--- config.mk ---
export PLATFORM = asap7
export DESIGN_NAME = adc_lane_align
export DESIGN_NICKNAME = d
export VERILOG_FILES = /design/src/rtl/adc_lane_align.sv
export SDC_FILE = /design/constraint.sdc
export NUM_CORES = 1
export LEC_CHECK = 0
export ABC_CLOCK_PERIOD_IN_PS = 637
export BUFFER_PORTS_ARGS = -buffer_cell BUFx2_ASAP7_75t_R
export CORE_ASPECT_RATIO = 1.25
export CORE_MARGIN = 1.2
export CORE_UTILIZATION = 56
export CORNER = WC
export CTS_CLUSTER_DIAMETER = 50
export CTS_CLUSTER_SIZE = 14
export DETAILED_ROUTE_END_ITERATION = 12
export PLACE_DENSITY = 0.81
export SYNTH_ARGS = -nofsm -noshare
export SYNTH_HDL_FRONTEND = slang
export SYNTH_SLANG_ARGS = --single-unit
--- constraint.sdc ---
# times in ps, capacitances in fF
create_clock -name clk -period 637 [get_ports clk]
set_clock_uncertainty 5 [all_clocks]
set_input_delay 31.85 -clock clk [delete_from_list [all_inputs] [get_ports clk]]
set_output_delay 31.85 -clock clk [all_outputs]
set_load 2 [all_outputs]
--- src/rtl/adc_lane_align.sv ---
// adc_lane_align: LVDS deserializer word aligner and sample unpacker.
// Drives per-lane bitslip until every lane presents TRAIN_WORD for MATCH_CNT
// consecutive valid words, then remaps the bit-interleaved deserializer word
// into per-sample words (Q0, I0, Q1, I1, ...) with optional offset-binary to
// two's complement conversion.
// Optional feature macro: ADC_ALIGN_ERRCNT_EN adds err_cnt and slip_total.
module adc_lane_align #(
  parameter int NBITS     = 12,
  parameter int NSAMP     = 4,
  parameter int NCH       = 2,
  parameter logic [NSAMP-1:0] TRAIN_WORD = 4'b1000,
  parameter int SLIP_WAIT = 4,
  parameter int MATCH_CNT = 8,
  localparam int NLANE    = NCH * NBITS,
  localparam int W        = NLANE * NSAMP,
  localparam int DW       = NCH * NSAMP * NBITS
) (
  input  logic             clk,
  input  logic             rst,
  input  logic [W-1:0]     rx_in,
  input  logic             rx_valid,
  input  logic             align_start,
  input  logic             fmt_twos,
  output logic [NLANE-1:0] bitslip,
  output logic             aligned,
  output logic             align_fail,
  output logic [NLANE-1:0] lane_fail,
  output logic [DW-1:0]    dout,
  output logic             dout_valid
`ifdef ADC_ALIGN_ERRCNT_EN
  ,
  output logic [15:0]      err_cnt,
  output logic [7:0]       slip_total
`endif
);

  // Slip counter must reach NSAMP-1 and be at least 2 bits wide.
  localparam int SCW = ($clog2(NSAMP) > 2) ? $clog2(NSAMP) : 2;
  localparam int MCW = $clog2(MATCH_CNT + 1);
  localparam int WCW = (SLIP_WAIT > 1) ? $clog2(SLIP_WAIT) : 1;

  typedef enum logic [2:0] {
    S_IDLE,
    S_SETTLE,
    S_CHECK,
    S_LOCKED,
    S_FAIL
  } state_t;

  state_t           state;
  logic [SCW-1:0]   slip_cnt [NLANE];
  logic [MCW-1:0]   match_cnt;
  logic [WCW-1:0]   wait_cnt;

  logic [NLANE-1:0] mismatch;
  logic [NLANE-1:0] at_limit;
  logic [NLANE-1:0] fail_mask;

  logic [DW-1:0]    data_p1;
  logic             vld_p1;

  // Bit-interleaved deserializer word -> sample-ordered word.
  // Lane bit NSAMP-1 is the oldest sample, so sample k sits at NSAMP-1-k.
  function automatic logic [DW-1:0] remap(input logic [W-1:0] word);
    logic [DW-1:0] res;
    res = '0;
    for (int c = 0; c < NCH; c++) begin
      for (int k = 0; k < NSAMP; k++) begin
        for (int b = 0; b < NBITS; b++) begin
          res[(k*NCH + c)*NBITS + b] = word[(c*NBITS + b)*NSAMP + (NSAMP-1-k)];
        end
      end
    end
    return res;
  endfunction

  // Offset binary -> two's complement is an MSB inversion per sample.
  function automatic logic [DW-1:0] fmt_samples(input logic [DW-1:0] d,
                                                input logic twos);
    logic [DW-1:0]           res;
    logic signed [NBITS-1:0] s;
    res = '0;
    for (int j = 0; j < NCH*NSAMP; j++) begin
      s = signed'(d[j*NBITS +: NBITS]);
      if (twos) s[NBITS-1] = ~s[NBITS-1];
      res[j*NBITS +: NBITS] = s;
    end
    return res;
  endfunction

  // Match counter increment that sticks at MATCH_CNT.
  function automatic logic [MCW-1:0] sat_inc_match(input logic [MCW-1:0] v);
    return (v >= MCW'(MATCH_CNT)) ? MCW'(MATCH_CNT) : v + 1'b1;
  endfunction

  // Per-lane training word comparison and slip-limit detection.
  always_comb begin
    mismatch = '0;
    at_limit = '0;
    for (int l = 0; l < NLANE; l++) begin
      mismatch[l] = (rx_in[l*NSAMP +: NSAMP] != TRAIN_WORD);
      at_limit[l] = (slip_cnt[l] == SCW'(NSAMP-1));
    end
    fail_mask = mismatch & at_limit;
  end

  // Alignment FSM with registered bitslip/status outputs.
  always_ff @(posedge clk) begin
    if (rst) begin
      state      <= S_IDLE;
      bitslip    <= '0;
      aligned    <= 1'b0;
      align_fail <= 1'b0;
      lane_fail  <= '0;
      match_cnt  <= '0;
      wait_cnt   <= '0;
      for (int l = 0; l < NLANE; l++) slip_cnt[l] <= '0;
    end else begin
      bitslip <= '0;
      if (align_start) begin
        state      <= S_SETTLE;
        aligned    <= 1'b0;
        align_fail <= 1'b0;
        lane_fail  <= '0;
        match_cnt  <= '0;
        wait_cnt   <= '0;
        for (int l = 0; l < NLANE; l++) slip_cnt[l] <= '0;
      end else begin
        case (state)
          S_SETTLE: begin
            if (wait_cnt == WCW'(SLIP_WAIT-1)) state <= S_CHECK;
            else wait_cnt <= wait_cnt + 1'b1;
          end
          S_CHECK: begin
            if (rx_valid) begin
              if (|fail_mask) begin
                // A lane out of slips wins over any pending slips this cycle.
                lane_fail  <= fail_mask;
                align_fail <= 1'b1;
                state      <= S_FAIL;
              end else if (|mismatch) begin
                bitslip   <= mismatch;
                match_cnt <= '0;
                wait_cnt  <= '0;
                state     <= S_SETTLE;
                for (int l = 0; l < NLANE; l++) begin
                  if (mismatch[l]) slip_cnt[l] <= slip_cnt[l] + 1'b1;
                end
              end else begin
                match_cnt <= sat_inc_match(match_cnt);
                if (match_cnt >= MCW'(MATCH_CNT-1)) begin
                  aligned <= 1'b1;
                  state   <= S_LOCKED;
                end
              end
            end
          end
          default: ;
        endcase
      end
    end
  end

`ifdef ADC_ALIGN_ERRCNT_EN
  logic check_eval;

  function automatic logic [15:0] sat_inc16(input logic [15:0] v);
    return (v == 16'hFFFF) ? v : v + 1'b1;
  endfunction

  function automatic logic [7:0] sat_add_pop(input logic [7:0] v,
                                             input logic [NLANE-1:0] m);
    int s;
    s = int'(v);
    for (int i = 0; i < NLANE; i++) s = s + int'(m[i]);
    return (s > 255) ? 8'hFF : 8'(s);
  endfunction

  assign check_eval = (state == S_CHECK) && rx_valid && !align_start;

  // Saturating mismatch-evaluation and bitslip-pulse statistics.
  always_ff @(posedge clk) begin
    if (rst) begin
      err_cnt    <= '0;
      slip_total <= '0;
    end else begin
      if (align_start) err_cnt <= '0;
      else if (check_eval && |mismatch) err_cnt <= sat_inc16(err_cnt);
      if (check_eval && !(|fail_mask) && |mismatch)
        slip_total <= sat_add_pop(slip_total, mismatch);
    end
  end
`endif

  // ---- stage p1: remap, captured on valid words ----
  always_ff @(posedge clk) begin
    if (rst) begin
      vld_p1  <= 1'b0;
      data_p1 <= '0;
    end else begin
      vld_p1 <= rx_valid & aligned;
      if (rx_valid) data_p1 <= remap(rx_in);
    end
  end

  // ---- stage p2: format conversion, registered output ----
  always_ff @(posedge clk) begin
    if (rst) begin
      dout_valid <= 1'b0;
      dout       <= '0;
    end else begin
      dout_valid <= vld_p1;
      dout       <= fmt_samples(data_p1, fmt_twos);
    end
  end

endmodule

--- asap7_excerpts/config.mk ---
# Excerpt of asap7/config.mk
# A value set with ?= is a default, which the design's own settings replace.
export DONT_USE_CELLS          = *x1p*_ASAP7* *xp*_ASAP7*
export DONT_USE_CELLS          += SDF* ICG*
export PLACE_DENSITY ?= 0.60
export MIN_ROUTING_LAYER       ?= M2
export MIN_CLK_ROUTING_LAYER   ?= M4
export MAX_ROUTING_LAYER       ?= M7
--- asap7_excerpts/tech.lef ---
# Excerpt of asap7/lef/asap7_tech_1x_201209.lef
LAYER M2
  TYPE ROUTING ;
  DIRECTION HORIZONTAL ;
  WIDTH 0.018 ;
  PITCH 0.045 0.036 ;
END M2
LAYER M3
  TYPE ROUTING ;
  DIRECTION VERTICAL ;
  PITCH 0.036 ;
  WIDTH 0.018 ;
END M3
LAYER M4
  TYPE ROUTING ;
  DIRECTION HORIZONTAL ;
  PITCH 0.048 ;
  WIDTH 0.024 ;
END M4
LAYER M5
  TYPE ROUTING ;
  DIRECTION VERTICAL ;
  PITCH 0.048 ;
  WIDTH 0.024 ;
END M5
LAYER M6
  TYPE ROUTING ;
  DIRECTION HORIZONTAL ;
  PITCH 0.064 ;
  WIDTH 0.032 ;
END M6
LAYER M7
  TYPE ROUTING ;
  DIRECTION VERTICAL ;
  PITCH 0.064 ;
  WIDTH 0.032 ;
  TYPE ROUTING ;
  DIRECTION VERTICAL ;
END M7
# Excerpt of asap7/lef/asap7sc7p5t_28_R_1x_220121a.lef
SITE asap7sc7p5t
  CLASS CORE ;
  SIZE 0.054 BY 0.270 ;
END asap7sc7p5t
--- asap7_excerpts/setRC.tcl ---
# Excerpt of asap7/setRC.tcl
# Resistance in kohm and capacitance in fF, per um of wire. Final timing uses extracted values instead.
set_layer_rc -layer M2 -resistance 4.62311E-02 -capacitance 1.84542E-01
set_layer_rc -layer M3 -resistance 3.63251E-02 -capacitance 1.53955E-01
set_layer_rc -layer M4 -resistance 2.03083E-02 -capacitance 1.89434E-01
set_layer_rc -layer M5 -resistance 1.93005E-02 -capacitance 1.71593E-01
set_layer_rc -layer M6 -resistance 1.18619E-02 -capacitance 1.76146E-01
set_layer_rc -layer M7 -resistance 1.25311E-02 -capacitance 1.47030E-01
set_wire_rc -signal -resistance 3.23151E-02 -capacitance 1.73323E-01
set_wire_rc -clock -resistance 5.13971E-02 -capacitance 1.44549E-01
--- asap7_excerpts/cells.lib ---
/* Excerpt of the cell library that the flow read, with its values unchanged. It holds, for a
   selection of cell families, the type with the most instances after synthesis of the first run.
   Some cells of the worst setup path after layout of the first run are included. Some of that
   path's arcs have their delay table, with only the index points near the path's slews and loads.
   All files have the units and conditions of the first. Other cells, attributes and tables are
   omitted. */
/* asap7/lib/NLDM/asap7sc7p5t_AO_RVT_SS_nldm_211120.lib.gz */
library (asap7sc7p5t_AO_RVT_SS_nldm_211120) {
  delay_model : table_lookup;
  capacitive_load_unit (1,ff);
  leakage_power_unit : "1pW";
  time_unit : "1ps";
  voltage_unit : "1V";
  nom_temperature : 100;
  nom_voltage : 0.63;
  operating_conditions (PVT_0P63V_100C) {
    process : 1;
    temperature : 100;
    voltage : 0.63;
  }
  lu_table_template (delay_template_7x7_x1) {
    variable_1 : input_net_transition;
    variable_2 : total_output_net_capacitance;
  }
  cell (AO21x2_ASAP7_75t_R) {
    area : 0.10206;
    pin (Y) {
      direction : output;
      function : "(A1 * A2) + (B)";
      timing () {
        related_pin : "A1";
        timing_sense : positive_unate;
        timing_type : combinational;
        cell_rise (delay_template_7x7_x1) {
          index_1 ("80, 160");
          index_2 ("11.52, 23.04");
          values ( \
            "80.8613, 117.95", \
            "92.6028, 129.96" \
          );
        }
      }
    }
    pin (A1) {
      direction : input;
      capacitance : 0.514953;
      rise_capacitance : 0.514953;
      fall_capacitance : 0.508024;
    }
    pin (A2) {
      direction : input;
      capacitance : 0.529686;
      rise_capacitance : 0.529686;
      fall_capacitance : 0.529582;
    }
    pin (B) {
      direction : input;
      capacitance : 0.530288;
      rise_capacitance : 0.526534;
      fall_capacitance : 0.530288;
    }
  }
}
/* asap7/lib/NLDM/asap7sc7p5t_INVBUF_RVT_SS_nldm_220122.lib.gz */
library (asap7sc7p5t_INVBUF_RVT_SS_nldm_211120) {
  lu_table_template (delay_template_7x7_x1) {
    variable_1 : input_net_transition;
    variable_2 : total_output_net_capacitance;
  }
  cell (BUFx2_ASAP7_75t_R) {
    area : 0.0729;
    leakage_power () {
      value : 1885.9;
    }
    pin (Y) {
      direction : output;
      function : "A";
    }
    pin (A) {
      direction : input;
      capacitance : 0.5065;
      rise_capacitance : 0.5065;
      fall_capacitance : 0.506375;
    }
  }
  cell (BUFx6f_ASAP7_75t_R) {
    area : 0.1458;
    pin (Y) {
      direction : output;
      function : "A";
      timing () {
        related_pin : "A";
        timing_sense : positive_unate;
        timing_type : combinational;
        cell_rise (delay_template_7x7_x1) {
          index_1 ("80, 160");
          index_2 ("11.52, 23.04");
          values ( \
            "52.7456, 65.4894", \
            "66.3618, 79.146" \
          );
        }
      }
    }
    pin (A) {
      direction : input;
      capacitance : 1.11924;
      rise_capacitance : 1.11924;
      fall_capacitance : 1.11802;
    }
  }
  cell (INVx1_ASAP7_75t_R) {
    area : 0.04374;
    leakage_power () {
      value : 707.158;
    }
    pin (Y) {
      direction : output;
      function : "!A";
    }
    pin (A) {
      direction : input;
      capacitance : 0.578766;
      rise_capacitance : 0.578766;
      fall_capacitance : 0.578112;
    }
  }
}
/* asap7/lib/NLDM/asap7sc7p5t_OA_RVT_SS_nldm_211120.lib.gz */
library (asap7sc7p5t_OA_RVT_SS_nldm_211120) {
  lu_table_template (delay_template_7x7_x1) {
    variable_1 : input_net_transition;
    variable_2 : total_output_net_capacitance;
  }
  cell (OA21x2_ASAP7_75t_R) {
    area : 0.10206;
    pin (Y) {
      direction : output;
      function : "(A1 * B) + (A2 * B)";
      timing () {
        related_pin : "A2";
        timing_sense : positive_unate;
        timing_type : combinational;
        cell_rise (delay_template_7x7_x1) {
          index_1 ("10, 20");
          index_2 ("1.44, 2.88, 5.76");
          values ( \
            "31.1378, 36.9426, 47.0642", \
            "34.4244, 40.1702, 50.2731" \
          );
        }
      }
    }
    pin (A1) {
      direction : input;
      capacitance : 0.513005;
      rise_capacitance : 0.508331;
      fall_capacitance : 0.513005;
    }
    pin (A2) {
      direction : input;
      capacitance : 0.542924;
      rise_capacitance : 0.542924;
      fall_capacitance : 0.542145;
    }
    pin (B) {
      direction : input;
      capacitance : 0.531608;
      rise_capacitance : 0.531608;
      fall_capacitance : 0.525547;
    }
  }
}
/* asap7/lib/NLDM/asap7sc7p5t_SEQ_RVT_SS_nldm_220123.lib */
library (asap7sc7p5t_SEQ_RVT_SS_nldm_220123) {
  lu_table_template (delay_template_7x7) {
    variable_1 : input_net_transition;
    variable_2 : total_output_net_capacitance;
  }
  cell (DFFHQNx1_ASAP7_75t_R) {
    area : 0.2916;
    leakage_power () {
      value : 3148.24;
    }
    pin (QN) {
      direction : output;
      function : "IQN";
      timing () {
        related_pin : "CLK";
        timing_sense : non_unate;
        timing_type : rising_edge;
        cell_rise (delay_template_7x7) {
          index_1 ("10, 20, 40");
          index_2 ("1.44, 2.88, 5.76");
          values ( \
            "78.3365, 90.8545, 111.962", \
            "82.0118, 94.5251, 115.641", \
            "88.81, 101.323, 122.435" \
          );
        }
      }
    }
    pin (CLK) {
      direction : input;
      capacitance : 0.446638;
      rise_capacitance : 0.446567;
      fall_capacitance : 0.446638;
    }
    pin (D) {
      direction : input;
      capacitance : 0.524726;
      rise_capacitance : 0.524726;
      fall_capacitance : 0.518657;
    }
    ff (IQN,IQNN) {
      clocked_on : "CLK";
      next_state : "!D";
    }
  }
}
/* asap7/lib/NLDM/asap7sc7p5t_SIMPLE_RVT_SS_nldm_211120.lib.gz */
library (asap7sc7p5t_SIMPLE_RVT_SS_nldm_211120) {
  lu_table_template (delay_template_7x7_x1) {
    variable_1 : input_net_transition;
    variable_2 : total_output_net_capacitance;
  }
  cell (AND2x2_ASAP7_75t_R) {
    area : 0.08748;
    pin (Y) {
      direction : output;
      function : "(A * B)";
      timing () {
        related_pin : "B";
        timing_sense : positive_unate;
        timing_type : combinational;
        cell_rise (delay_template_7x7_x1) {
          index_1 ("10, 20, 40, 80");
          index_2 ("1.44, 2.88");
          values ( \
            "29.6422, 35.3243", \
            "32.8624, 38.5289", \
            "39.1545, 44.7979", \
            "48.3686, 54.1786" \
          );
        }
      }
    }
    pin (A) {
      direction : input;
      capacitance : 0.447496;
      rise_capacitance : 0.447496;
      fall_capacitance : 0.437154;
    }
    pin (B) {
      direction : input;
      capacitance : 0.490388;
      rise_capacitance : 0.489888;
      fall_capacitance : 0.490388;
    }
  }
  cell (AND4x1_ASAP7_75t_R) {
    area : 0.10206;
    pin (Y) {
      direction : output;
      function : "(A * B * C * D)";
      timing () {
        related_pin : "C";
        timing_sense : positive_unate;
        timing_type : combinational;
        cell_rise (delay_template_7x7_x1) {
          index_1 ("20, 40");
          index_2 ("0.72, 1.44, 2.88, 5.76, 11.52");
          values ( \
            "45.9436, 52.4657, 63.4462, 83.0144, 120.322", \
            "49.8562, 56.3401, 67.2773, 86.8373, 124.142" \
          );
        }
      }
    }
    pin (A) {
      direction : input;
      capacitance : 0.553061;
      rise_capacitance : 0.552403;
      fall_capacitance : 0.553061;
    }
    pin (B) {
      direction : input;
      capacitance : 0.510941;
      rise_capacitance : 0.510941;
      fall_capacitance : 0.502132;
    }
    pin (C) {
      direction : input;
      capacitance : 0.507309;
      rise_capacitance : 0.507309;
      fall_capacitance : 0.496968;
    }
    pin (D) {
      direction : input;
      capacitance : 0.526481;
      rise_capacitance : 0.526481;
      fall_capacitance : 0.514802;
    }
  }
  cell (OR2x2_ASAP7_75t_R) {
    area : 0.08748;
    pin (Y) {
      direction : output;
      function : "(A) + (B)";
      timing () {
        related_pin : "B";
        timing_sense : positive_unate;
        timing_type : combinational;
        cell_rise (delay_template_7x7_x1) {
          index_1 ("40, 80");
          index_2 ("1.44, 2.88, 5.76");
          values ( \
            "37.8395, 43.1584, 52.8576", \
            "48.3695, 53.9155, 63.707" \
          );
        }
      }
    }
    pin (A) {
      direction : input;
      capacitance : 0.473034;
      rise_capacitance : 0.464643;
      fall_capacitance : 0.473034;
    }
    pin (B) {
      direction : input;
      capacitance : 0.486821;
      rise_capacitance : 0.486821;
      fall_capacitance : 0.485815;
    }
  }
}
; Word-level counts from Yosys, hierarchy flattened
; Memory sizes are Yosys's and may differ from the RTL's.
; Cells that the tools add are included.
[op_classes]
add_sub_neg = 26
mul = 0
n_div = 0
magnitude_cmp = 2
n_eq_ne = 60
n_shift = 0
n_mux = 267
bitwise_logic = 62
n_reduce_logical = 12
[ops]
columns = op, n
row1 = $mux 1, 206
row2 = $mux 2, 52
row3 = $ne 4x4->1 const B, 25
row4 = $add 2x1->2 const B, 25
row5 = $eq 2x2->1 const B, 25
row6 = $or 1x1->1, 48
row7 = $reduce_or 24->1, 2
row8 = $reduce_or 29->1, 1
row9 = $and 24x24->24, 1
row10 = $mux 3, 5
row11 = $not 1->1, 12
row12 = $ne 2x2->1 const B, 5
row13 = $reduce_and 5->1, 2
row14 = $mux 4, 2
row15 = $reduce_and 4->1, 2
row16 = $ne 3x3->1 const B, 2
row17 = $pmux 3 s2, 1
row18 = $reduce_and 3->1, 2
row19 = $ne 5x5->1 const B, 1
row20 = $add 4x1->4 const B, 1
row21 = $ge 4x3->1 const B, 1
row22 = $ge 4x4->1 const B, 1
row23 = $pmux 2 s2, 1
row24 = $eq 3x1->1 const B, 1
row25 = 5 further kinds, 5
[totals]
reg_bits = 253
latch_bits = 0
ramBits = 48
rom_bits = 0
output_inout_bits = 147
n_memories = 1
[memory_table]
columns = name, depth, width, rd, rd_ports_with_merged_regs, wr, line_no
row1 = slip_cnt, 24, 2, 24, 0, 24, 51  ; logic [SCW-1:0] slip_cnt [NLANE];

; Depth between registers and ports, before layout
; Gate-level depths: netlist of the first run.
; An unclocked memory read counts as a cell.
[depth]
depth_word = 11
depth_mapped = 9
ltp_nobuf = 7

; Worst setup path after synthesis of the first run
; No wires, ideal clock.
[synth_path]
path_type = register to register
startpoint = memory slip_cnt[2][12] (netlist name)
endpoint = register lane_fail[19]
setup_time_ps = 27.6
arrival_ps = 449.5
setup_slack_ps = 154.9
stages_incl_launch_ff = 9
synth_period_minus_slack_ps = 482.1
path_cell_list = DFFHQNx1 -> OR2x2 -> AO31x2 -> AND4x1 -> AND4x1 -> AO21x2 -> BUFx2 -> OA211x2 -> BUFx2
[synth_lines]
columns = element, line_no
row1 = start: declaration, 51
row2 = end signal: assignment, 138  ; lane_fail <= fail_mask;
row3 = end: declaration, 27  ; output logic [NLANE-1:0] lane_fail,

; Cells and area after synthesis of the first run, for the excerpt's cell types
[synth_cell_usage]
columns = cell, n, total_area_um2
row1 = DFFHQNx1, 301, 87.772
row2 = INVx1, 214, 9.360
row3 = BUFx2, 158, 11.518
row4 = OR2x2, 24, 2.100
row5 = AND2x2, 19, 1.662
row6 = OA21x2, 17, 1.735
row7 = AND4x1, 5, 0.510
row8 = BUFx6f, 3, 0.437
row9 = AO21x2, 1, 0.102
row10 = types not in the excerpt (25), 583, 61.003
row11 = all cells, 1325, 176.199

; Slew, load and delay along the final worst setup path of the first run
; Extracted parasitics: loads include the wires, and delays are computed at the effective capacitance, not at the whole load.
[layout_path_start]
path_type = register to register
launch_clk_at_ps = 142.4
[layout_arcs]
columns = cell, pins, edges, wire_delay_in_ps, in_slew_ps, load_fF, arc_delay_ps, t_out_ps
row1 = DFFHQNx1, CLK to QN, rise to rise, 0.0, 28.0, 2.49, 93.7, 236.2
row2 = OR2x2, B to Y, rise to rise, 0.2, 54.1, 0.95, 39.7, 276.1
row3 = AO31x2, B to Y, rise to rise, 0.1, 14.9, 1.73, 37.0, 313.2
row4 = AND4x1, C to Y, rise to rise, 0.2, 22.3, 1.49, 53.2, 366.5
row5 = AND4x1, C to Y, rise to rise, 0.3, 33.8, 5.68, 84.8, 451.6
row6 = AO21x2, A1 to Y, rise to rise, 0.7, 93.5, 17.88, 101.6, 553.9
row7 = BUFx6f, A to Y, rise to rise, 2.6, 141.6, 11.96, 63.2, 619.8
row8 = AND2x2, B to Y, rise to rise, 1.4, 38.8, 0.69, 35.9, 657.0
row9 = OA21x2, A2 to Y, rise to rise, 0.1, 13.8, 0.65, 29.2, 686.3
[layout_capture]
arrival_ps = 686.3
required_time_ps = 748.5
setup_slack_ps = 62.2

==> results of run 1 <==
==> power groups by stage <==
stage          logic (µW)  clock network (µW)  registers [µW]
2_1_floorplan        61.5                   0             483
3_3_place_gp         77.0                   0             484
3_5_place_dp         77.7                   0             485
4_1_cts               105                 230             469
5_1_grt               112                 244             470
6_report              107                 231             470
==> logic make-up (layout without fill, tap and decap cells) <==
group	count (synthesis)	after routing	share of synthesized area
xor+xnor	9	9	0.00819
flops	301	301	0.498
compound gates	211	211	0.152
buf+inv	390	809	0.129
simple gates	414	414	0.213
==> critical path: cells and delay by family, from the launching register on <==
| kind | cells | cell delay (ps) |
|---|---|---|
| AO/OA/AOI/OAI | 3 | 168 |
| buffers and inverters | 1 | 63 |
| flip-flops | 1 | 94 |
| AND/OR/NAND/NOR | 4 | 214 |
==> repair_timing <==
item / CTS / global route
hold endpoints to repair: 172 / 11
setup buffers: 0 / 0
hold buffers: 298 / 11
==> worst paths after layout <==
path                        end  cells past startpoint  slack (ps)
setup reg to reg  lane_fail[15]                      8          62
setup / recovery  lane_fail[15]                      8          62
hold reg to reg      dout_valid                      1          66
hold / removal      bitslip[14]                      5           6
==> cell type report <==
type	count	area, µm²
Clock buffer	25	4.16
Timing Repair Buffer	569	42.1
Sequential cell	301	87.8
Multi-Input combinational cell	634	65.8
Clock inverter	1	0.117
Inverter	214	9.43
Tap cell	144	4.20
Fill cell	1391	94.1
==> cell usage in the layout, fill, tap and decap left out, drive strengths merged, types with 19 or more instances in the layout <==
master  netlist  routed
AND2         19      19
AND3         59      59
AOI21        25      25
BUF         176     594
DFFHQN      301     301
INV         214     215
NAND2       116     116
NOR2        127     127
OA211       110     110
OAI21        22      22
OR2          24      24
OR3          37      37
==> through the flow <==
stage | util | setup WS, ps | hold WS [ps]
after detailed placement | 0.607 | 74.3 | 69.9
final | 0.694 | 62.2 | 5.56
after global routing | 0.694 | 50.2 | 0.157
after global placement | 0.607 | 79.1 | 68.0
after CTS | 0.692 | 69.9 | 0.394
after floorplan | - | 155 | 29.7
==> flip-flops by register name, indices dropped and copies added (netlist names) <==
signal      count
wait_cnt        2
state           3
aligned         1
vld_p1          1
align_fail      1
data_p1        96
bitslip        24
match_cnt       4
dout           96
dout_valid      1
lane_fail      24
slip_cnt       48
==> per-layer routing <==
| layer | vias to the layer above | global-route usage | part of all wire |
|---|---|---|---|
| M7 | - | 0 | 0 |
| M6 | 0 | 0 | 0 |
| M5 | 0 | 0.0478 | 0.069 |
| M4 | 241 | 0.0286 | 0.10 |
| M3 | 862 | 0.261 | 0.50 |
| M2 | 6636 | 0.250 | 0.33 |
| M1 | 4928 | - | - |
==> impl_metrics.json, run 1 <==
{
  "outcome": "finished, final reports clean",
  "finalCritPeriodShare": 0.902,
  "die-width_um": 18.3,
  "cts.clk_slew.worst_paths_ps": 28,
  "worstHoldPathType": "in2reg",
  "synth_area_um2": 176,
  "cp.required_ps": 748,
  "max_cap_viol_count": 0,
  "cts.sinks": 301,
  "place_area_um2": 187,
  "intPower_uw": 613,
  "nets": 1846,
  "end_kind": "flip-flop",
  "routed_wl_mm": 4.28,
  "row_count": 72,
  "drive_gt1_frac": 0.466,
  "power.share.clock": 0.286,
  "crit_path_frequent_cell": "AND4x1",
  "m2_length_mm": 1.40,
  "diodes": 0,
  "max_slew_margin": 0.289,
  "critPathSlowestCell": "AO21x2",
  "yosysMostFrequentCell": "DFFHQNx1",
  "io_pins": 248,
  "synth_top_area_frac": 0.498,
  "synth-seq-cells": 301,
  "synth_largest_area_cell": "DFFHQNx1",
  "setup_viol": 0,
  "grt_use_total": 0.121,
  "max_freq_mhz": 1740,
  "cts_tree": "built",
  "seq_area_frac_synth": 0.498,
  "vias_per_cell": 6.71,
  "grt.overflow.total": 0,
  "sequentialPowerShare": 0.581,
  "initial_core_util": 0.573,
  "ir_drop_mv": 2.44,
  "startpoint": "slip_cnt[0][12]",
  "final.setup.tns_ps": 0,
  "area_growth_pct": 21.2,
  "tightest_slew_ps": 227,
  "m3_length_mm": 2.15,
  "r2r_start": "slip_cnt[0][12]",
  "hold_viol": 0,
  "p_sw_uw": 192,
  "power.density_nw_per_um2": 3780,
  "hpwlAfterDp_mm": 2.92,
  "syn_nets": 1426,
  "drc": 0,
  "synth_warnings": 1,
  "postRouteAntennaNets": 0,
  "cts_root_buf": "BUFx4",
  "coreArea_um2": 308,
  "switching_share": 0.238,
  "crit_fanout": 19,
  "via_count": 12667,
  "synth.area.top_cells": "DFFHQNx1 (50%), OA211x2 (7.3%), BUFx2 (6.5%)",
  "htree_num_levels": 1,
  "syn_area_per_cell_um2": 0.133,
  "gp_congestion": 0.597,
  "final.min_clock_period_ps": 575,
  "pwr-share-comb": 0.133,
  "grt_pass1_vias": 11931,
  "finalNonFillerCells": 1888,
  "synth_cells": 1325,
  "dieArea_um2": 406,
  "clock_path_buffers": 3,
  "arrival_ps": 686,
  "crit_type": "reg2reg",
  "grt_pass1_wl_mm": 6.33,
  "max_stage_delay_ps": 102,
  "m4_length_um": 435,
  "synthTopCellsByCount": "DFFHQNx1 (301), INVx1 (214), BUFx2 (158)",
  "clk_latency_ps": 142,
  "async_flop_share": 0,
  "numPortBuffers": 247,
  "final_area_um2": 214,
  "grt_max_degree": 80,
  "synthDistinctLibCells": 34,
  "placed_cells": 1553,
  "power.total_uw": 808,
  "fp.dieH_um": 22.2,
  "leakage_uw": 2.67,
  "crit_chain": "OR2x2 > AO31x2 > AND4x1 > AND4x1 > AO21x2 > BUFx6f > AND2x2 > OA21x2",
  "wl_per_cell_um": 2.27,
  "cts_inserted_buffers": 25,
  "drt-initial-drc-count": 278,
  "synthFlopType": "DFFHQNx1",
  "min_from": "rx_in[59]",
  "grt_setup_unrepaired": "no",
  "setup.worst_path.start_class": "flip-flop",
  "slew_viol_final": 0,
  "dr.pass1.iters": 6
}
Note: power is estimated with default switching activity, not from simulation.
==> run 2, diff against run 1 <==
--- a/config.mk
+++ b/config.mk
@@ -7,14 +7,14 @@
 export LEC_CHECK = 0
 export ABC_CLOCK_PERIOD_IN_PS = 637
 export BUFFER_PORTS_ARGS = -buffer_cell BUFx2_ASAP7_75t_R
-export CORE_ASPECT_RATIO = 1.25
+export CORE_ASPECT_RATIO = 0.6
 export CORE_MARGIN = 1.2
-export CORE_UTILIZATION = 56
+export CORE_UTILIZATION = 50
 export CORNER = WC
 export CTS_CLUSTER_DIAMETER = 50
 export CTS_CLUSTER_SIZE = 14
 export DETAILED_ROUTE_END_ITERATION = 12
-export PLACE_DENSITY = 0.81
+export PLACE_DENSITY = 0.74
 export SYNTH_ARGS = -nofsm -noshare
 export SYNTH_HDL_FRONTEND = slang
 export SYNTH_SLANG_ARGS = --single-unit
==> constraint.sdc (replaced) <==
# times in ps, capacitances in fF
create_clock -name clk -period 637 [get_ports clk]
set_clock_uncertainty 5 [all_clocks]
set_input_delay 31.85 -clock clk [delete_from_list [all_inputs] [get_ports clk]]
set_output_delay 31.85 -clock clk [all_outputs]
set_load 0.5 [all_outputs]
==> run 2 against run 1 <==
Fmax is 0.86% higher. Sequential share of layout area is 0.64 points higher. Cell count is 5.9% lower. Hold slack worse by 1.6 ps. Utilization is 8.7 points lower. Setup slack better by 4.9 ps. Final area is 1.5% lower. Non-clock buffer count is 74 lower. Largest cell class unchanged. Largest power group unchanged. Highest routed layer is now M6.
==> impl_metrics.json, run 2 (synthesized netlist as in run 1, its figures left out) <==
{
  "via_count": 12440,
  "grt_setup_unrepaired": "no",
  "tightest_slew_ps": 308,
  "crit_fanout": 27,
  "diodes": 0,
  "final_cell_mix": "BUFx2 (483), DFFHQNx1 (301), INVx1 (212)",
  "end_kind": "flip-flop",
  "fp.dieH_um": 16.9,
  "holdBufCountCts": 227,
  "setup_viol": 0,
  "sequentialPowerShare": 0.515,
  "crit_type": "reg2reg",
  "cp.required_ps": 745,
  "max_freq_mhz": 1750,
  "hold_depth": 4,
  "routed_wl_mm": 4.28,
  "initial_core_util": 0.509,
  "final_common_cell": "BUFx2",
  "drt-initial-drc-count": 343,
  "grt_use_total": 0.112,
  "nets": 1772,
  "hold_viol": 0,
  "grt_pass1_vias": 11497,
  "cts.sinks": 301,
  "grt_pass1_wl_mm": 6.30,
  "critPathSlowestCell": "AO21x2",
  "max_stage_delay_ps": 90,
  "final.min_clock_period_ps": 570,
  "io_pins": 248,
  "row_count": 53,
  "slew_viol_final": 0,
  "cts_tree": "built",
  "crit_chain": "OR2x2 > AO31x2 > AND4x1 > AND4x1 > AO21x2 > BUFx6f > NAND2x1 > OA211x2",
  "htree_num_levels": 1,
  "crit_buf_inv": 1,
  "numPortBuffers": 247,
  "p_sw_uw": 205,
  "arrival_ps": 678,
  "vias_per_cell": 7.00,
  "cp.depth": 8,
  "power.density_nw_per_um2": 4370,
  "grt.overflow.total": 0,
  "drive_gt1_frac": 0.442,
  "path_delay_family": "simple AND/OR/NAND/NOR gates",
  "cts.clk_slew.worst_paths_ps": 19,
  "ir_drop_mv": 2.08,
  "wl_per_cell_um": 2.41,
  "crit_path_frequent_cell": "AND4x1",
  "max_cap_viol_count": 0,
  "pwr-share-comb": 0.103,
  "die-width_um": 26.6,
  "grt_max_degree": 101,
  "top_regs": "data_p1 (96), dout (96), slip_cnt (48)",
  "setup.worst_path.start_class": "flip-flop",
  "dr.pass1.iters": 4,
  "power.share.clock": 0.382,
  "drc": 0,
  "leakage_uw": 2.65,
  "worstHoldPathType": "in2reg",
  "area_growth_pct": 19.3,
  "dieArea_um2": 451,
  "cts_root_buf": "BUFx8",
  "setup_slack_ps": 67.0,
  "hpwlAfterDp_mm": 3.06,
  "clock_path_buffers": 3,
  "clk_latency_ps": 132,
  "coreArea_um2": 346,
  "final.setup.tns_ps": 0,
  "postRouteAntennaNets": 0,
  "r2r_cells": 8,
  "max_slew_margin": 0.0378,
  "switching_share": 0.224,
  "intPower_uw": 710,
  "outcome": "finished, final reports clean",
  "postCtsSetupBuffers": 0,
  "finalCritPeriodShare": 0.895,
  "gp_congestion": 0.581,
  "dp_slack_ps": 86.7,
  "cts_inserted_buffers": 25
}
[run 2: path summary, 6_finish.rpt]
check             slack (ps)       startpoint            end
setup / recovery          67  slip_cnt[2][12]  lane_fail[20]
hold / removal             4        rx_in[64]    data_p1[88]
setup reg to reg          67  slip_cnt[2][12]  lane_fail[20]
hold reg to reg           63           vld_p1     dout_valid
[run 2: layer usage]
metal | vias up | GRT usage | wire (µm)
M7 | - | 0 | 0
M6 | 0 | 0 | 1
M5 | 2 | 0.0214 | 171
M1 | 4781 | - | -
M4 | 191 | 0.0513 | 630
M3 | 944 | 0.206 | 1830
M2 | 6522 | 0.270 | 1650
[run 2: worst min-delay path, stage by stage]
cell and delay [ps]:
BUFx2 23, BUFx2 29, BUFx2 28, OA211x2 46
[run 2: stage by stage]
stage / total power [µW] / utilization / hold WS, ps / area (µm²) / cells
floorplan: 541 / - / 29.7 / 176 / 1325
global placement: 559 / 0.536 / 68.5 / 186 / 1520
detailed placement: 559 / 0.536 / 68.3 / 186 / 1520
CTS: 919 / 0.607 / 0.145 / 210 / 1773
global route: 939 / 0.607 / 0.189 / 210 / 1776
finish: 918 / 0.607 / 3.98 / 210 / 1776
[run 2: final cells by class]
class | instances | area (µm²)
clock buffers | 25 | 7.58
multi-input cells | 634 | 65.8
well taps | 106 | 3.09
repair buffers | 495 | 36.5
flip-flops and latches | 301 | 87.8
fillers | 1680 | 136
inverters | 214 | 9.45
clock inverters | 1 | 0.117
[run 2: power by group through the flow]
stage	Clock [µW]	Sequential (µW)	Combinational [µW]
CTS	353	473	94.1
finish	350	473	94.9
detailed placement	0	484	74.7
floorplan	0	483	57.1
global route	366	473	100
global placement	0	484	74.3
